File: config.mk
export PLATFORM = ihp-sg13g2
export DESIGN_NAME = etapa_ex_multiciclo
export DESIGN_NICKNAME = d
export VERILOG_FILES = /design/src/rtl/etapa_ex_multiciclo.sv
export SDC_FILE = /design/constraint.sdc
export NUM_CORES = 1
export LEC_CHECK = 0
export ABC_AREA = 1
export BUFFER_PORTS_ARGS = -buffer_cell sg13g2_buf_4
export CAP_MARGIN = 40
export CORE_AREA = 20 20 369 372
export DETAILED_ROUTE_END_ITERATION = 8
export DIE_AREA = 0 0 389 392
export PLACE_DENSITY = 0.51
export SETUP_SLACK_MARGIN = 0.2
export SLEW_MARGIN = 10
export SYNTH_ARGS = -nofsm -noshare
export SYNTH_HDL_FRONTEND = slang
export SYNTH_SLANG_ARGS = --single-unit
File: constraint.sdc
create_clock -name clk -period 8.5 [get_ports clk]
set_clock_uncertainty 0.05 [all_clocks]
set_input_delay 1.275 -clock clk [delete_from_list [all_inputs] [get_ports clk]]
set_output_delay 1.275 -clock clk [all_outputs]
set_load 0.03 [all_outputs]
File: src/rtl/etapa_ex_multiciclo.sv
// MIPS32 execute stage: single-cycle ALU, branch target and destination select,
// plus iterative unsigned MULTU/DIVU over HI/LO that stalls the upstream pipeline.
module etapa_ex_multiciclo #(
    parameter int unsigned ITER = 32
) (
    input  logic        clk,
    input  logic        reset,
    input  logic        flush,
    input  logic [31:0] sumador_ID_EX,
    input  logic [31:0] Read_Data_1_ID_EX,
    input  logic [31:0] Read_Data_2_ID_EX,
    input  logic [31:0] Instruccion_Extendida_ID_EX,
    input  logic [4:0]  Instruccion_RD_ID_EX,
    input  logic [4:0]  Instruccion_RT_ID_EX,
    input  logic        RegDst_ID_EX,
    input  logic        Branch_ID_EX,
    input  logic        MemToRead_ID_EX,
    input  logic        MemToWrite_ID_EX,
    input  logic        ALUSrc_ID_EX,
    input  logic        RegWrite_ID_EX,
    input  logic        MemToReg_ID_EX,
    input  logic [2:0]  ALUOp_ID_EX,
    output logic        stall,
    output logic [31:0] ALU_Result_EX_MEM,
    output logic [31:0] Branch_Target_EX_MEM,
    output logic        Zero_EX_MEM,
    output logic [31:0] Read_Data_2_EX_MEM,
    output logic [4:0]  Write_Reg_EX_MEM,
    output logic        Branch_EX_MEM,
    output logic        MemToRead_EX_MEM,
    output logic        MemToWrite_EX_MEM,
    output logic        RegWrite_EX_MEM,
    output logic        MemToReg_EX_MEM
);
    localparam int unsigned CW = $clog2(ITER + 1);

    typedef enum logic [1:0] {S_IDLE, S_BUSY, S_DONE} state_t;
    typedef enum logic [3:0] {
        OP_ADD, OP_SUB, OP_AND, OP_OR, OP_SLT, OP_MFHI, OP_MFLO, OP_MULTU, OP_DIVU
    } alu_op_t;

    state_t        state_q, state_d;
    logic [CW-1:0] cnt_q, cnt_d;
    logic [63:0]   work_q, work_d;
    logic [31:0]   opb_q, opb_d;
    logic          is_div_q, is_div_d;
    logic [31:0]   hi_q, hi_d, lo_q, lo_d;

    logic [31:0] alu_result_q, alu_result_d, branch_target_q, branch_target_d;
    logic [31:0] read_data_2_q, read_data_2_d;
    logic [4:0]  write_reg_q, write_reg_d;
    logic        zero_q, zero_d, branch_q, branch_d, mem_read_q, mem_read_d;
    logic        mem_write_q, mem_write_d, reg_write_q, reg_write_d, mem_to_reg_q, mem_to_reg_d;

    alu_op_t     op;
    logic [31:0] operand_b, alu_res;
    logic        is_muldiv, bubble, stall_c;
    logic [32:0] mul_sum, div_sh;
    logic [33:0] div_diff;
    logic [63:0] mul_next, div_next;

    always_comb begin
        op = OP_ADD;
        unique case (ALUOp_ID_EX)
            3'b001: op = OP_SUB;
            3'b011: op = OP_AND;
            3'b100: op = OP_OR;
            3'b101: op = OP_SLT;
            3'b010: begin
                unique case (Instruccion_Extendida_ID_EX[5:0])
                    6'b100010: op = OP_SUB;
                    6'b100100: op = OP_AND;
                    6'b100101: op = OP_OR;
                    6'b101010: op = OP_SLT;
                    6'b010000: op = OP_MFHI;
                    6'b010010: op = OP_MFLO;
                    6'b011001: op = OP_MULTU;
                    6'b011011: op = OP_DIVU;
                    default:   op = OP_ADD;
                endcase
            end
            default: op = OP_ADD;
        endcase
    end

    assign operand_b = ALUSrc_ID_EX ? Instruccion_Extendida_ID_EX : Read_Data_2_ID_EX;
    assign is_muldiv = (op == OP_MULTU) || (op == OP_DIVU);

    always_comb begin
        alu_res = Read_Data_1_ID_EX + operand_b;
        unique case (op)
            OP_SUB:  alu_res = Read_Data_1_ID_EX - operand_b;
            OP_AND:  alu_res = Read_Data_1_ID_EX & operand_b;
            OP_OR:   alu_res = Read_Data_1_ID_EX | operand_b;
            OP_SLT:  alu_res = {31'b0, $signed(Read_Data_1_ID_EX) < $signed(operand_b)};
            OP_MFHI: alu_res = hi_q;
            OP_MFLO: alu_res = lo_q;
            default: alu_res = Read_Data_1_ID_EX + operand_b;
        endcase
    end

    // work_q holds {HI-part, LO-part}: product accumulator for MULTU,
    // {remainder, quotient} for DIVU; both finish with HI/LO in place.
    assign mul_sum  = {1'b0, work_q[63:32]} + (work_q[0] ? {1'b0, opb_q} : 33'b0);
    assign mul_next = {mul_sum, work_q[31:1]};
    assign div_sh   = {work_q[63:32], work_q[31]};
    assign div_diff = {1'b0, div_sh} - {2'b0, opb_q};
    assign div_next = div_diff[33] ? {div_sh[31:0], work_q[30:0], 1'b0}
                                   : {div_diff[31:0], work_q[30:0], 1'b1};

    always_comb begin
        state_d  = state_q;
        cnt_d    = cnt_q;
        work_d   = work_q;
        opb_d    = opb_q;
        is_div_d = is_div_q;
        hi_d     = hi_q;
        lo_d     = lo_q;
        stall_c  = 1'b0;
        bubble   = 1'b0;
        if (flush) begin
            state_d = S_IDLE;
            bubble  = 1'b1;
        end else begin
            unique case (state_q)
                S_IDLE: begin
                    if (is_muldiv) begin
                        stall_c  = 1'b1;
                        bubble   = 1'b1;
                        work_d   = {32'b0, Read_Data_1_ID_EX};
                        opb_d    = Read_Data_2_ID_EX;
                        is_div_d = (op == OP_DIVU);
                        cnt_d    = '0;
                        state_d  = S_BUSY;
                    end
                end
                S_BUSY: begin
                    stall_c = 1'b1;
                    bubble  = 1'b1;
                    work_d  = is_div_q ? div_next : mul_next;
                    cnt_d   = cnt_q + 1'b1;
                    if (cnt_q == CW'(ITER - 1)) state_d = S_DONE;
                end
                S_DONE: begin
                    bubble  = 1'b1;
                    hi_d    = work_q[63:32];
                    lo_d    = work_q[31:0];
                    state_d = S_IDLE;
                end
                default: state_d = S_IDLE;
            endcase
        end
    end

    always_comb begin
        alu_result_d    = '0;
        branch_target_d = '0;
        read_data_2_d   = '0;
        write_reg_d     = '0;
        zero_d          = 1'b0;
        branch_d        = 1'b0;
        mem_read_d      = 1'b0;
        mem_write_d     = 1'b0;
        reg_write_d     = 1'b0;
        mem_to_reg_d    = 1'b0;
        if (!bubble) begin
            alu_result_d    = alu_res;
            branch_target_d = sumador_ID_EX + {Instruccion_Extendida_ID_EX[29:0], 2'b00};
            read_data_2_d   = Read_Data_2_ID_EX;
            write_reg_d     = RegDst_ID_EX ? Instruccion_RD_ID_EX : Instruccion_RT_ID_EX;
            zero_d          = (alu_res == 32'b0);
            branch_d        = Branch_ID_EX;
            mem_read_d      = MemToRead_ID_EX;
            mem_write_d     = MemToWrite_ID_EX;
            reg_write_d     = RegWrite_ID_EX;
            mem_to_reg_d    = MemToReg_ID_EX;
        end
    end

    always_ff @(posedge clk or posedge reset) begin
        if (reset) begin
            state_q         <= S_IDLE;
            cnt_q           <= '0;
            work_q          <= '0;
            opb_q           <= '0;
            is_div_q        <= 1'b0;
            hi_q            <= '0;
            lo_q            <= '0;
            alu_result_q    <= '0;
            branch_target_q <= '0;
            read_data_2_q   <= '0;
            write_reg_q     <= '0;
            zero_q          <= 1'b0;
            branch_q        <= 1'b0;
            mem_read_q      <= 1'b0;
            mem_write_q     <= 1'b0;
            reg_write_q     <= 1'b0;
            mem_to_reg_q    <= 1'b0;
        end else begin
            state_q         <= state_d;
            cnt_q           <= cnt_d;
            work_q          <= work_d;
            opb_q           <= opb_d;
            is_div_q        <= is_div_d;
            hi_q            <= hi_d;
            lo_q            <= lo_d;
            alu_result_q    <= alu_result_d;
            branch_target_q <= branch_target_d;
            read_data_2_q   <= read_data_2_d;
            write_reg_q     <= write_reg_d;
            zero_q          <= zero_d;
            branch_q        <= branch_d;
            mem_read_q      <= mem_read_d;
            mem_write_q     <= mem_write_d;
            reg_write_q     <= reg_write_d;
            mem_to_reg_q    <= mem_to_reg_d;
        end
    end

    assign stall                = stall_c & ~reset;
    assign ALU_Result_EX_MEM    = alu_result_q;
    assign Branch_Target_EX_MEM = branch_target_q;
    assign Zero_EX_MEM          = zero_q;
    assign Read_Data_2_EX_MEM   = read_data_2_q;
    assign Write_Reg_EX_MEM     = write_reg_q;
    assign Branch_EX_MEM        = branch_q;
    assign MemToRead_EX_MEM     = mem_read_q;
    assign MemToWrite_EX_MEM    = mem_write_q;
    assign RegWrite_EX_MEM      = reg_write_q;
    assign MemToReg_EX_MEM      = mem_to_reg_q;
endmodule
# After elaboration in Yosys (flattened, before gate mapping)
# Cells that the tools add are included.
[classes] add_sub_neg=6 magnitude_cmp=1 n_eq_ne=27 n_mux=31 bitwise_logic=5 reduce_logical=9
[op_table] cell="two-way mux 64 bit" count=3
[op_table] cell="one-hot mux 32 bit (6 select lines)" count=1
[op_table] cell="two-way mux 32 bit" count=5
[op_table] cell="one-hot mux 64 bit (2 select lines)" count=1
[op_table] cell="adder 32 bit" count=2
[op_table] cell="subtractor 33 x 32 -> 34 bit" count=1
[op_table] cell="adder 32 x 32 -> 33 bit" count=1
[op_table] cell="bitwise AND 32 bit" count=1
[op_table] cell="logical NOT 32 bit" count=1
[op_table] cell="less-than comparator 32 bit" count=1
[op_table] cell="OR 32 bit" count=1
[op_table] cell="one-hot mux 4 bit (8 select lines)" count=1
[op_table] cell="subtractor 32 bit" count=1
[op_table] cell="equality test 6 x 5 -> 1 bit (second input constant)" count=5
[op_table] cell="equality test 6 bit (second input constant)" count=4
[op_table] cell="one-hot mux 4 bit (5 select lines)" count=1
[op_table] cell="equality test 4 x 3 -> 1 bit (second input constant)" count=4
[op_table] cell="one-hot mux 6 bit (2 select lines)" count=1
[op_table] cell="two-way mux 5 bit" count=2
[op_table] cell="two-way mux 1 bit" count=9
[op_table] cell="equality test 4 x 2 -> 1 bit (second input constant)" count=2
[op_table] cell="adder 6 x 1 -> 6 bit (second input constant)" count=1
[op_table] cell="equality test 3 x 2 -> 1 bit (second input constant)" count=2
[op_table] cell="equality test 3 bit (second input constant)" count=2
[op_table] cell="other kinds (19)" count=26
[word_totals] regBits=276 in_bits=151 out_inout_bits=108 elab_cells=96

# Logic depth before layout (Yosys ltp)
# Gate-level depths: netlist (run 1).
[logic_depth] ltp_word=9 depth_mapped=48 ltp_nobuf=47

# Worst setup path after synthesis (run 1)
# Ideal clock, no wire load.
[synth_path] kind="input to output" startpoint="input Instruccion_Extendida_ID_EX[4]" endpoint="output stall" arrival_time_ns=2.804 t_required_ns=7.175 slack_ns=4.371 stages=16 path_buffers=5 cell_sequence="buf_8 nor2b_2 nand3_1 nor3_1 nand3b_1 a22oi_1 buf_8 nand2_1 inv_1 a21oi_1 nand2b_1 nand2_1 buf_1 buf_1 buf_1 nor2_1"
[synth_between] elab_chain_len=9 elab_cells_between_ends=17 cone_classes="eq/ne (10); mux (5); bitwise (1); reduce/logical (1)"
[synth_rtl] item="start: declaration" line="12" rtl="input logic [31:0] Instruccion_Extendida_ID_EX,"
[synth_rtl] item="equality test 6 x 5 -> 1 bit / equality test 6 bit (equally long branches)" line="70" rtl="unique case (Instruccion_Extendida_ID_EX[5:0])"
[synth_rtl] item="one-hot mux 4 bit (8 select lines) (*)" line="70"
[synth_rtl] item="one-hot mux 4 bit (5 select lines) (*)" line="64" rtl="unique case (ALUOp_ID_EX)"
[synth_rtl] item="equality test 4 x 3 -> 1 bit / equality test 4 bit (equally long branches)" line="87" rtl="assign is_muldiv = (op == OP_MULTU) || (op == OP_DIVU);"
[synth_rtl] item="logical OR 1 bit (*)" line="87"
[synth_rtl] item="two-way mux 1 bit (*)" line="127" rtl="if (is_muldiv) begin"
[synth_rtl] item="one-hot mux 1 bit (2 select lines) (*)" line="125" rtl="unique case (state_q)"
[synth_rtl] item="two-way mux 1 bit (*)" line="121" rtl="if (flush) begin"
[synth_rtl] item="bitwise AND 1 bit (*)" line="220" rtl="assign stall = stall_c & ~reset;"
[synth_rtl] item="end: declaration" line="23" rtl="output logic stall,"
# Mark *: on every way between the ends. The rest lies on a longest branch, timed or not.

# Worst setup path after layout (run 1)
[layout_path] startpoint="input Instruccion_Extendida_ID_EX[1]" endpoint="register zero_q (netlist: Zero_EX_MEM)"
[layout_between] elab_chain_len=9 elab_cells_between_ends=31 cone_classes="add/sub (2); order compare (1); eq/ne (16); mux (8); bitwise (2); reduce/logical (2)"
[layout_rtl] item="branches (longest 8 deep; another with adder 32 bit)"
[layout_rtl] item="two-way mux 1 bit (*)" line="166" rtl="if (!bubble) begin"
[layout_rtl] item="net zero_d" line="52" rtl="logic zero_q, zero_d, branch_q, branch_d, mem_read_q, mem_read_d;"
[layout_rtl] item="end signal: assignment" line="211" rtl="zero_q <= zero_d;"
[layout_rtl] item="end: declaration" line="52"
# Mark *: on every way through the listed nets, which the timed path passes.
# A chain may end at the register's enable or synchronous reset.

==> results of run 1 <==
-- stage by stage --
stage | power (W) | std cells | hold WS [ns] | util (%)
floorplan | 0.00266 | 2867 | 0.216 | -
global placement | 0.00288 | 3145 | 0.227 | 32.4
detailed placement | 0.00289 | 3145 | 0.231 | 32.4
CTS | 0.00417 | 3195 | 0.239 | 34.3
global route | 0.00433 | 3195 | 0.248 | 34.3
finish | 0.00415 | 3195 | 0.237 | 34.3
-- synthesized netlist by cell type, drive strengths merged --
cell and n:
nand2b 53, and2 20, and4 1, nor2 297
dfrbpq 276, nand3 206, and3 5, inv 355
or2 24, nand4 17, xor2 6, nand2 711
nor3 47, buf 164, nand3b 11, o21ai 233
nor2b 59, a221oi 39, xnor2 49, a21o 12
a22oi 55, nor4 5, a21oi 222
-- layer usage --
metal	up-vias	GRT usage [%]	share of wire [%]	routed length, microns
Metal5	-	0	0.066	63
Metal4	6	0.0165	1.6	1560
Metal3	233	14.4	49	46900
Metal2	8582	17.9	49	46800
Metal1	10110	-	-	-
-- power by group through the flow --
stage / Sequential [W] / Clock, W / Combinational [W]
2_1_floorplan: 0.00205 / 0 / 0.000608
3_3_place_gp: 0.00200 / 0 / 0.000880
3_5_place_dp: 0.00200 / 0 / 0.000882
4_1_cts: 0.00199 / 0.00129 / 0.000885
5_1_grt: 0.00200 / 0.00135 / 0.000981
6_report: 0.00199 / 0.00128 / 0.000879
-- how the worst max path moves through the flow --
stage / from / endpoint / slack (ns)
6_report: Instruccion_Extendida_ID_EX[1] / Zero_EX_MEM$_DFF_PP0_ / 3.72
5_1_grt: Instruccion_Extendida_ID_EX[1] / Zero_EX_MEM$_DFF_PP0_ / 3.27
4_1_cts: Instruccion_Extendida_ID_EX[1] / Zero_EX_MEM$_DFF_PP0_ / 3.72
3_5_place_dp: Instruccion_Extendida_ID_EX[1] / Zero_EX_MEM$_DFF_PP0_ / 3.38
3_3_place_gp: Instruccion_Extendida_ID_EX[1] / Zero_EX_MEM$_DFF_PP0_ / 3.35
2_1_floorplan: reset / ALU_Result_EX_MEM[0]$_DFF_PP0_ / 2.31
-- cells by family after synthesis --
family / count (synthesis) / share of synthesized area [%]
and+or+nand+nor: 1456 / 34.1
buffers and inverters: 519 / 11.2
DFF: 276 / 37.4
xor gates and xnor gates: 55 / 2.21
AOI/OAI and AO/OA: 561 / 15.2
-- cells in the final DEF (no fill, tap or decap), types with 3 or more instances in the layout --
cell type and count:
nand2_1 541, inv_1 314, dfrbpq_1 276, nor2_1 266, buf_4 258, o21ai_1 233
a21oi_1 215, nand3_1 206, buf_1 184, nand2_2 170, a22oi_1 55, nor2b_1 50
xnor2_1 49, buf_16 49, nor3_1 46, nand2b_1 43, a221oi_1 39, nor2_2 31
inv_2 30, and2_1 19, nand4_1 17, or2_1 17, a21o_1 12, nand3b_1 11
nand2b_2 10, nor2b_2 9, inv_4 8, a21oi_2 7, or2_2 7, xor2_1 6
nor4_1 5, and3_1 5, inv_8 3
-- worst register-to-register path: cells and delay by family (launching register included) --
kind                   cells  stage delay (ns)
AND/OR/NAND/NOR           35             2.69
flip-flops                 1             0.28
AO/OA/AOI/OAI              2             0.30
buffers and inverters      4             0.53
-- state kept, by name, indices dropped and copies added (netlist names), 2 cells and up --
register / flops
work_q: 64
ALU_Result_EX_MEM: 32
Branch_Target_EX_MEM: 32
Read_Data_2_EX_MEM: 32
hi_q: 32
lo_q: 32
opb_q: 32
cnt_q: 6
Write_Reg_EX_MEM: 5
state_q: 2
-- area by class of cell --
class	instances	area, sq um
multi-input combinational	2072	18600
sequential	276	13500
clock buffer	49	2220
fill	8159	79700
clock inverter	1	10.9
timing repair buffer	442	5080
inverter	355	2090
==> flow_summary.yaml, run 1 <==
synth:
  synth.distinct_cells: 39
  synth_seq_cells: 276
  synth.top_cell.area_share_pct: 37.4
  synth.area.top_cells: "dfrbpq_1 (37%), nand2_1 (11%), o21ai_1 (5.8%), a21oi_1 (5.4%), nor2_1 (5.3%)"
  ys_seq_area_share_pct: 37.4
  synth_area_leader_cell: "dfrbpq_1"
  yosys_warnings: 1
  avgSynthCellArea_sq_um: 12.6
  syn-cell-area_sq_um: 36200
  synthCells: 2867
  syn_nets: 3018
finish:
  drive_above_1_share_pct: 18.3
  area_growth_pct: 14.8
  layout.nets: 3342
  fin_area_sq_um: 41500
  num_antenna_cells: 0
timing:
  slew_violations: 0
  fin_crit_ns: 4.78
  hold_viol_final: 0
  grt_setup_unrepaired: "false"
  setup_tns_ns: 0
  fmax_ghz: 0.209
  relSlewSlack_pct: 70.9
  drv_fanout: 0
  tightest_slew_ns: 0.729
  fin_crit_sh_pct: 56.2
  setup-violations-final: 0
  finalWorstSetupSlack_ns: 3.72
drt:
  drc: 0
  avgViaCountPerCell: 5.93
  wl_microns: 95300
  post_drt_wl_per_cell_microns: 29.8
  dr_total_vias: 18931
  drt_iter0_drc: 945
  ant_nets: 0
  dr.pass1.iters: 5
placement:
  io_buffers: 258
  place_ws_ns: 3.38
  gp_congestion: 0.540
  dp_hpwl_microns: 79200
  placed_cell_area_sq_um: 39300
floorplanning:
  start_util_pct: 29.8
  ioPinCount: 259
  dieArea_sq_um: 152000
  core_area_sq_um: 121000
  fp.dieH_microns: 392
  rows: 92
  die_x_microns: 389
  nWellTaps: 0
global_route:
  grt_pass1_vias: 19204
  antenna_found_initial: 0
  grt_max_degree: 9
  grt_pass1_wl_microns: 141000
  grt-ovfl-total: 0
  grt.total_usage_pct: 7.99
clock_tree:
  clk_pin_slew_ns: 0.02
  cts_setup_buffers: 0
  cts_tree: "built"
  clock_latency_ns: 0.28
  root_buffer: "buf_16"
  cts_sinks: 276
  cts_hold_buf: 0
  ctsResizeCount: 0
  htreeDepth: 3
  cts_buffers: 44
  clockBufferDepth: 3
power:
  p_seq_share_pct: 48.0
  internal-power_w: 0.00311
  p_clk_share_pct: 30.8
  netSwitchingPower_w: 0.00104
  leakagePower_nw: 5170
  p_sw_share_pct: 24.9
  combPwrFrac_pct: 21.2
  vdd_drop_max_mv: 2.89
  power_density_nw_per_um2: 99.9
min_path:
  min_to: "lo_q[18]$_DFFE_PP0P_"
  hp-class: "flop to flop"
  hp-start: "lo_q[18]$_DFFE_PP0P_"
  hold_depth: 2
critical_path:
  cp.buffers_inverters: 4
  cp-start-kind: "input port"
  ff2ff_setup_slack_ns: 4.52
  path_class: "input port to flop"
  cp_num_cells: 27
  timing.rr.end: "work_q[43]$_DFFE_PP0P_"
  cpPeakStageDelay_ns: 0.40
  crit_required_ns: 8.60
  crit_fanout: 8
  arrival_ns: 4.88
  critPathTopFamily: "simple AND/OR/NAND/NOR gates"
  r2r_cells: 41
  crit_path_top_delay_cell: "nor2_1"
  reg2reg_from: "opb_q[0]$_DFFE_PP0P_"
  critPathCaptureType: "flop"
  crit_top_cell: "nor2_1"
job:
  maxCapViolations: 0
outcome:
  status: "finished, final reports clean"
Note: power is estimated with default switching activity, not from simulation.
==> inputs of run 2 (changes only) <==
- ABC_AREA: 1 -> 0
- CORE_AREA: 20 20 369 372 -> 20 20 391 394
- DIE_AREA: 0 0 389 392 -> 0 0 411 414
- clock period: 8.5 -> 4.7 ns (I/O delays scaled with it)
==> run 2 against run 1 <==
Effect of this change:
- global-route usage about the same
- hold slack worse by 0.0044 ns
- combinational power rose by 38%
- synthesized cell count increased by 6.5%
- sequential cell count unchanged
- sequential power rose by 70%
- highest routed layer is now Metal4
==> flow_summary.yaml, run 2 <==
global_route:
  grt.total_usage_pct: 8.00
  antenna_found_initial: 0
  grt_pass1_vias: 21646
  grt-ovfl-total: 0
  grt_max_degree: 9
  grt_pass1_wl_microns: 160000
floorplanning:
  dieArea_sq_um: 170000
  nWellTaps: 0
  start_util_pct: 29.9
  fp.dieH_microns: 414
  die_x_microns: 411
  core_area_sq_um: 137000
  ioPinCount: 259
  rows: 98
critical_path:
  arrival_ns: 4.29
  cpPeakStageDelay_ns: 0.31
  cp-start-kind: "input port"
  critPathCaptureType: "flop"
  crit_required_ns: 4.82
  path_class: "input port to flop"
  crit_path_top_delay_cell: "o21ai_1"
  crit_fanout: 8
  crit_chain: "buf_4, buf_1, inv_1, and3_1, o21ai_1, or3_1, a21oi_1, o21ai_1, nand4_1, nor3_1, and4_1, and4_1, nand4_1, or4_1, nor4_1, nand4_1, nor4_2, and4_1"
  r2r_cells: 17
finish:
  fin_area_sq_um: 45700
  area_growth_pct: 11.3
  max_flop_register: "work_q"
  drive_above_1_share_pct: 10.7
  largest_reg_flops: 64
  postLayoutCoreUtil_pct: 33.3
  fillers: 9122
  layout_commonest_cell: "o21ai_1"
  num_antenna_cells: 0
  final_cell_mix: "o21ai_1 (345), nand2_1 (299), nor2_1 (281)"
  layout.nets: 3410
drt:
  dr_total_vias: 21316
  wl_metal4_microns: 2800
  dr.pass1.iters: 4
  avgViaCountPerCell: 6.53
  wl_microns: 107000
  drc: 0
  post_drt_wl_per_cell_microns: 32.7
  ant_nets: 0
  wl_metal2_microns: 52600
  dr_wl_metal3_microns: 51400
  topRoutingLayerUsed: "Metal4"
  drt_iter0_drc: 1043
power:
  p_seq_share_pct: 49.0
  power_density_nw_per_um2: 151
  p_sw_share_pct: 22.7
  p_clk_share_pct: 33.5
  combPwrFrac_pct: 17.5
  total_power_w: 0.00691
  leakagePower_nw: 5950
  netSwitchingPower_w: 0.00157
  internal-power_w: 0.00534
  vdd_drop_max_mv: 3.87
synth:
  syn-cell-area_sq_um: 41100
  synth_commonest_cells: "o21ai_1 (345), nand2_1 (299), nor2_1 (281)"
  ys_seq_area_share_pct: 32.9
  synth.most_common_cell: "o21ai_1"
  synth.area.top_cells: "dfrbpq_1 (33%), o21ai_1 (7.6%), xnor2_1 (6.7%), nand2_1 (5.3%), nor2_1 (5.0%)"
  ys.flop_type: "dfrbpq_1"
  synth_area_leader_cell: "dfrbpq_1"
  synth.distinct_cells: 37
  synth.top_cell.area_share_pct: 32.9
  avgSynthCellArea_sq_um: 13.4
  yosys_warnings: 1
  syn_nets: 3205
  synth_seq_cells: 276
  synthCells: 3054
clock_tree:
  root_buffer: "buf_16"
  ctsResizeCount: 0
  cts_tree: "built"
  cts_buffers: 44
  htreeDepth: 3
  clk_pin_slew_ns: 0.02
  clock_latency_ns: 0.30
  clockBufferDepth: 3
  cts_sinks: 276
placement:
  gp_congestion: 0.536
  io_buffers: 258
  dp_hpwl_microns: 86600
  place_ws_ns: 0.0923
  placed_cell_area_sq_um: 43500
timing:
  fmax_ghz: 0.240
  grt_setup_unrepaired: "false"
  setup_tns_ns: 0
  setup-violations-final: 0
  drv_fanout: 0
  fin_crit_ns: 4.17
  hold_viol_final: 0
  fin_crit_sh_pct: 88.7
  finalWorstSetupSlack_ns: 0.533
  tightest_slew_ns: 0.753
  relSlewSlack_pct: 70.0
  slew_violations: 0
outcome:
  status: "finished, final reports clean"
job:
  maxCapViolations: 0
min_path:
  hold_depth: 2
  hp-class: "flop to flop"
## run 2: changes by cell type after synthesis, moves of 60 or more
cell	delta
nand2_1	-242
inv_1	-217
a21o_1	+81
mux2_1	+111
buf_1	+161
nand2_2	-169
o21ai_1	+112
xnor2_1	+141
nand3_1	-131
and2_1	+60
## run 2: repair_timing
action | 4_1_cts | 5_1_grt
endpoints found under the hold margin | 0 | 0
hold buffers | 0 | 0
setup buffers | 0 | 2
setup endpoints to repair | 0 | 1
## run 2: logic make-up after synthesis
group                  after synthesis  share of synthesized area (%)
flip-flops                         276                           32.9
XOR/XNOR                           234                           8.27
buffers and inverters              482                           9.61
multiplexers                       111                           4.91
AO/OA/AOI/OAI                      829                           20.8
AND/OR/NAND/NOR                   1122                           23.5
## run 2: path summary, 6_finish.rpt
check / startpoint / to / slack [ns]
worst max-delay path: Instruccion_Extendida_ID_EX[3] / Zero_EX_MEM$_DFF_PP0_ / 0.53
worst min-delay path: lo_q[0]$_DFFE_PP0P_ / lo_q[0]$_DFFE_PP0P_ / 0.23
worst max register to register: work_q[33]$_DFFE_PP0P_ / work_q[63]$_DFFE_PP0P_ / 0.68
worst min register to register: lo_q[0]$_DFFE_PP0P_ / lo_q[0]$_DFFE_PP0P_ / 0.23
max in group asynchronous: reset / ALU_Result_EX_MEM[31]$_DFF_PP0_ / 2.73
min in group asynchronous: reset / work_q[63]$_DFFE_PP0P_ / 0.84
## run 2: final cells by class
type	instances	area, sq um	share of cell area (%)
clock buffers	49	2220	4.86
inverters	100	552	1.21
repair buffers	541	5820	12.7
flip-flops and latches	276	13500	29.6
multi-input cells	2296	23600	51.6
clock inverters	1	10.9	0.0238
## run 2: critical path: cells and delay by family
family,cells,cell delay (ns)
buffers and inverters,3,0.37
AND/OR/NAND/NOR,12,2.45
AO/OA/AOI/OAI,3,0.77
## run 2: metal layers
layer / global-route usage, % / up-vias
Metal5: 0 / -
Metal4: 0.121 / 0
Metal3: 13.9 / 419
Metal2: 18.4 / 9882
Metal1: - / 11015
## run 2: power groups by stage
stage               Combinational, W  Sequential, W  Clock (W)
detailed placement           0.00121        0.00341          0
global placement             0.00122        0.00341          0
CTS                          0.00122        0.00338    0.00235
global route                 0.00134        0.00339    0.00244
floorplan                   0.000774        0.00348          0
finish                       0.00121        0.00338    0.00232
## run 2: metrics by stage
stage                     hold slack, ns  instances
after floorplan                    0.213       3054
after global placement             0.225       3211
after detailed placement           0.229       3211
after CTS                          0.236       3261
after global routing               0.245       3263
final                              0.233       3263
==> inputs of run 3 (changes only) <==
- CORE_AREA: 20 20 391 394 -> 20 20 346 349
- DIE_AREA: 0 0 411 414 -> 0 0 366 369
- PLACE_DENSITY: 0.51 -> 0.61
==> run 3 against run 2 <==
Effect of this change:
- sequential power hardly changed
- clock power hardly changed
- highest routed layer is now Metal5
- via count is 3.3% higher
- sequential cell count stayed put
==> flow_summary.yaml, run 3 (synthesis gave the netlist of run 2 again) <==
critical_path:
  crit_required_ns: 4.81
  cp-start-kind: "input port"
  arrival_ns: 4.24
  r2r_cells: 18
  path_class: "input port to flop"
  critPathCaptureType: "flop"
  crit_fanout: 8
clock_tree:
  cts_sinks: 276
  cts_setup_buffers: 0
  cts_hold_buf: 0
  htreeDepth: 3
  clock_latency_ns: 0.28
  root_buffer: "buf_16"
  cts_buffers: 44
  cts_tree: "built"
  ctsResizeCount: 0
  clk_pin_slew_ns: 0.02
  clockBufferDepth: 3
power:
  p_sw_share_pct: 22.5
  total_power_w: 0.00689
  netSwitchingPower_w: 0.00155
  p_clk_share_pct: 33.3
  combPwrFrac_pct: 17.5
  vdd_drop_max_mv: 5.70
  internal-power_w: 0.00533
  leakagePower_nw: 4000
  p_seq_share_pct: 49.1
  power_density_nw_per_um2: 151
timing:
  setup-violations-final: 0
  fin_crit_ns: 4.13
  hold_viol_final: 0
  grt_setup_unrepaired: "false"
  slew_violations: 0
  setup_tns_ns: 0
  fin_crit_sh_pct: 87.9
  relSlewSlack_pct: 73.6
  fmax_ghz: 0.242
  tightest_slew_ns: 0.662
  drv_fanout: 0
finish:
  area_growth_pct: 11.1
  fillers: 6592
  drive_above_1_share_pct: 10.7
  num_antenna_cells: 0
  layout.nets: 3397
  final_cell_mix: "o21ai_1 (345), nand2_1 (299), nor2_1 (281)"
  max_flop_register: "work_q"
  largest_reg_flops: 64
  layout_commonest_cell: "o21ai_1"
placement:
  io_buffers: 258
  dp_hpwl_microns: 83200
  gp_congestion: 0.506
global_route:
  grt-ovfl-total: 0
  grt.total_usage_pct: 9.58
  grt_pass1_wl_microns: 154000
  antenna_found_initial: 0
  grt_max_degree: 9
  grt_pass1_vias: 21593
drt:
  dr_total_vias: 22024
  avgViaCountPerCell: 6.78
  post_drt_wl_per_cell_microns: 31.5
  drc: 0
  wl_microns: 102000
  wl_metal4_microns: 4220
  drt_iter0_drc: 1469
  ant_nets: 0
  dr.pass1.iters: 5
  wl_metal2_microns: 50000
  dr_wl_metal3_microns: 48100
min_path:
  hp-class: "flop to flop"
  hold_depth: 2
floorplanning:
  start_util_pct: 38.8
  core_area_sq_um: 106000
  die_x_microns: 366
  nWellTaps: 0
  fp.dieH_microns: 369
  ioPinCount: 259
  rows: 86
  dieArea_sq_um: 135000
outcome:
  status: "finished, final reports clean"
job:
  maxCapViolations: 0
run 3: cell count changes in the layout (fill, tap and decap cells not counted):
| cell | delta |
|---|---|
| buf_1 | -12 |
| buf_2 | -1 |
run 3: final timing paths:
path / start / to / slack (ns)
worst max-delay path: ALUSrc_ID_EX / Zero_EX_MEM$_DFF_PP0_ / 0.57
worst min-delay path: hi_q[3]$_DFFE_PP0P_ / hi_q[3]$_DFFE_PP0P_ / 0.23
worst max register to register: work_q[31]$_DFFE_PP0P_ / work_q[34]$_DFFE_PP0P_ / 0.72
worst min register to register: hi_q[3]$_DFFE_PP0P_ / hi_q[3]$_DFFE_PP0P_ / 0.23
max in group asynchronous: reset / Zero_EX_MEM$_DFF_PP0_ / 2.78
min in group asynchronous: reset / opb_q[9]$_DFFE_PP0P_ / 0.80
run 3: area by class of cell:
cell class | count | area [sq um] | area share [%]
Clock inverter | 1 | 10.9 | 0.0239
Sequential cell | 276 | 13500 | 29.6
Timing Repair Buffer | 528 | 5720 | 12.5
Inverter | 100 | 552 | 1.21
Clock buffer | 49 | 2220 | 4.87
Multi-Input combinational cell | 2296 | 23600 | 51.7
run 3: routing by layer:
metal / vias to the layer above / part of all wire (%) / GRT usage (%)
Metal1: 10982 / - / -
Metal2: 10232 / 49 / 22.7
Metal3: 795 / 47 / 16.0
Metal4: 15 / 4.1 / 0.121
Metal5: - / 0.11 / 0
run 3: critical path, cell delays in order:
cell	delay, ns
buf_4	0.08
mux2_1	0.23
nand2_1	0.12
a21oi_2	0.13
a221oi_1	0.15
o21ai_1	0.34
and4_1	0.25
o21ai_1	0.25
a221oi_1	0.37
nand3b_1	0.16
nand4_1	0.21
a221oi_1	0.31
mux2_1	0.22
a221oi_1	0.22
o21ai_1	0.14
nor4_2	0.16
and4_1	0.18
run 3: through the flow:
step | util, % | area (sq um) | worst slack [ns] | instances | hold slack [ns]
floorplan | - | 41100 | 1.26 | 3054 | 0.213
global placement | 41.0 | 43400 | 0.351 | 3200 | 0.225
detailed placement | 41.0 | 43400 | 0.361 | 3200 | 0.229
CTS | 43.1 | 45600 | 0.642 | 3250 | 0.236
global route | 43.1 | 45600 | 0.274 | 3250 | 0.253
finish | 43.1 | 45600 | 0.569 | 3250 | 0.231
run 3: power by group through the flow:
stage          registers [W]  logic (W)  clock network, W
5_1_grt              0.00339    0.00132           0.00240
4_1_cts              0.00338    0.00120           0.00231
6_report             0.00338    0.00121           0.00230
2_1_floorplan        0.00348   0.000774                 0
3_5_place_dp         0.00341    0.00120                 0
3_3_place_gp         0.00341    0.00118                 0
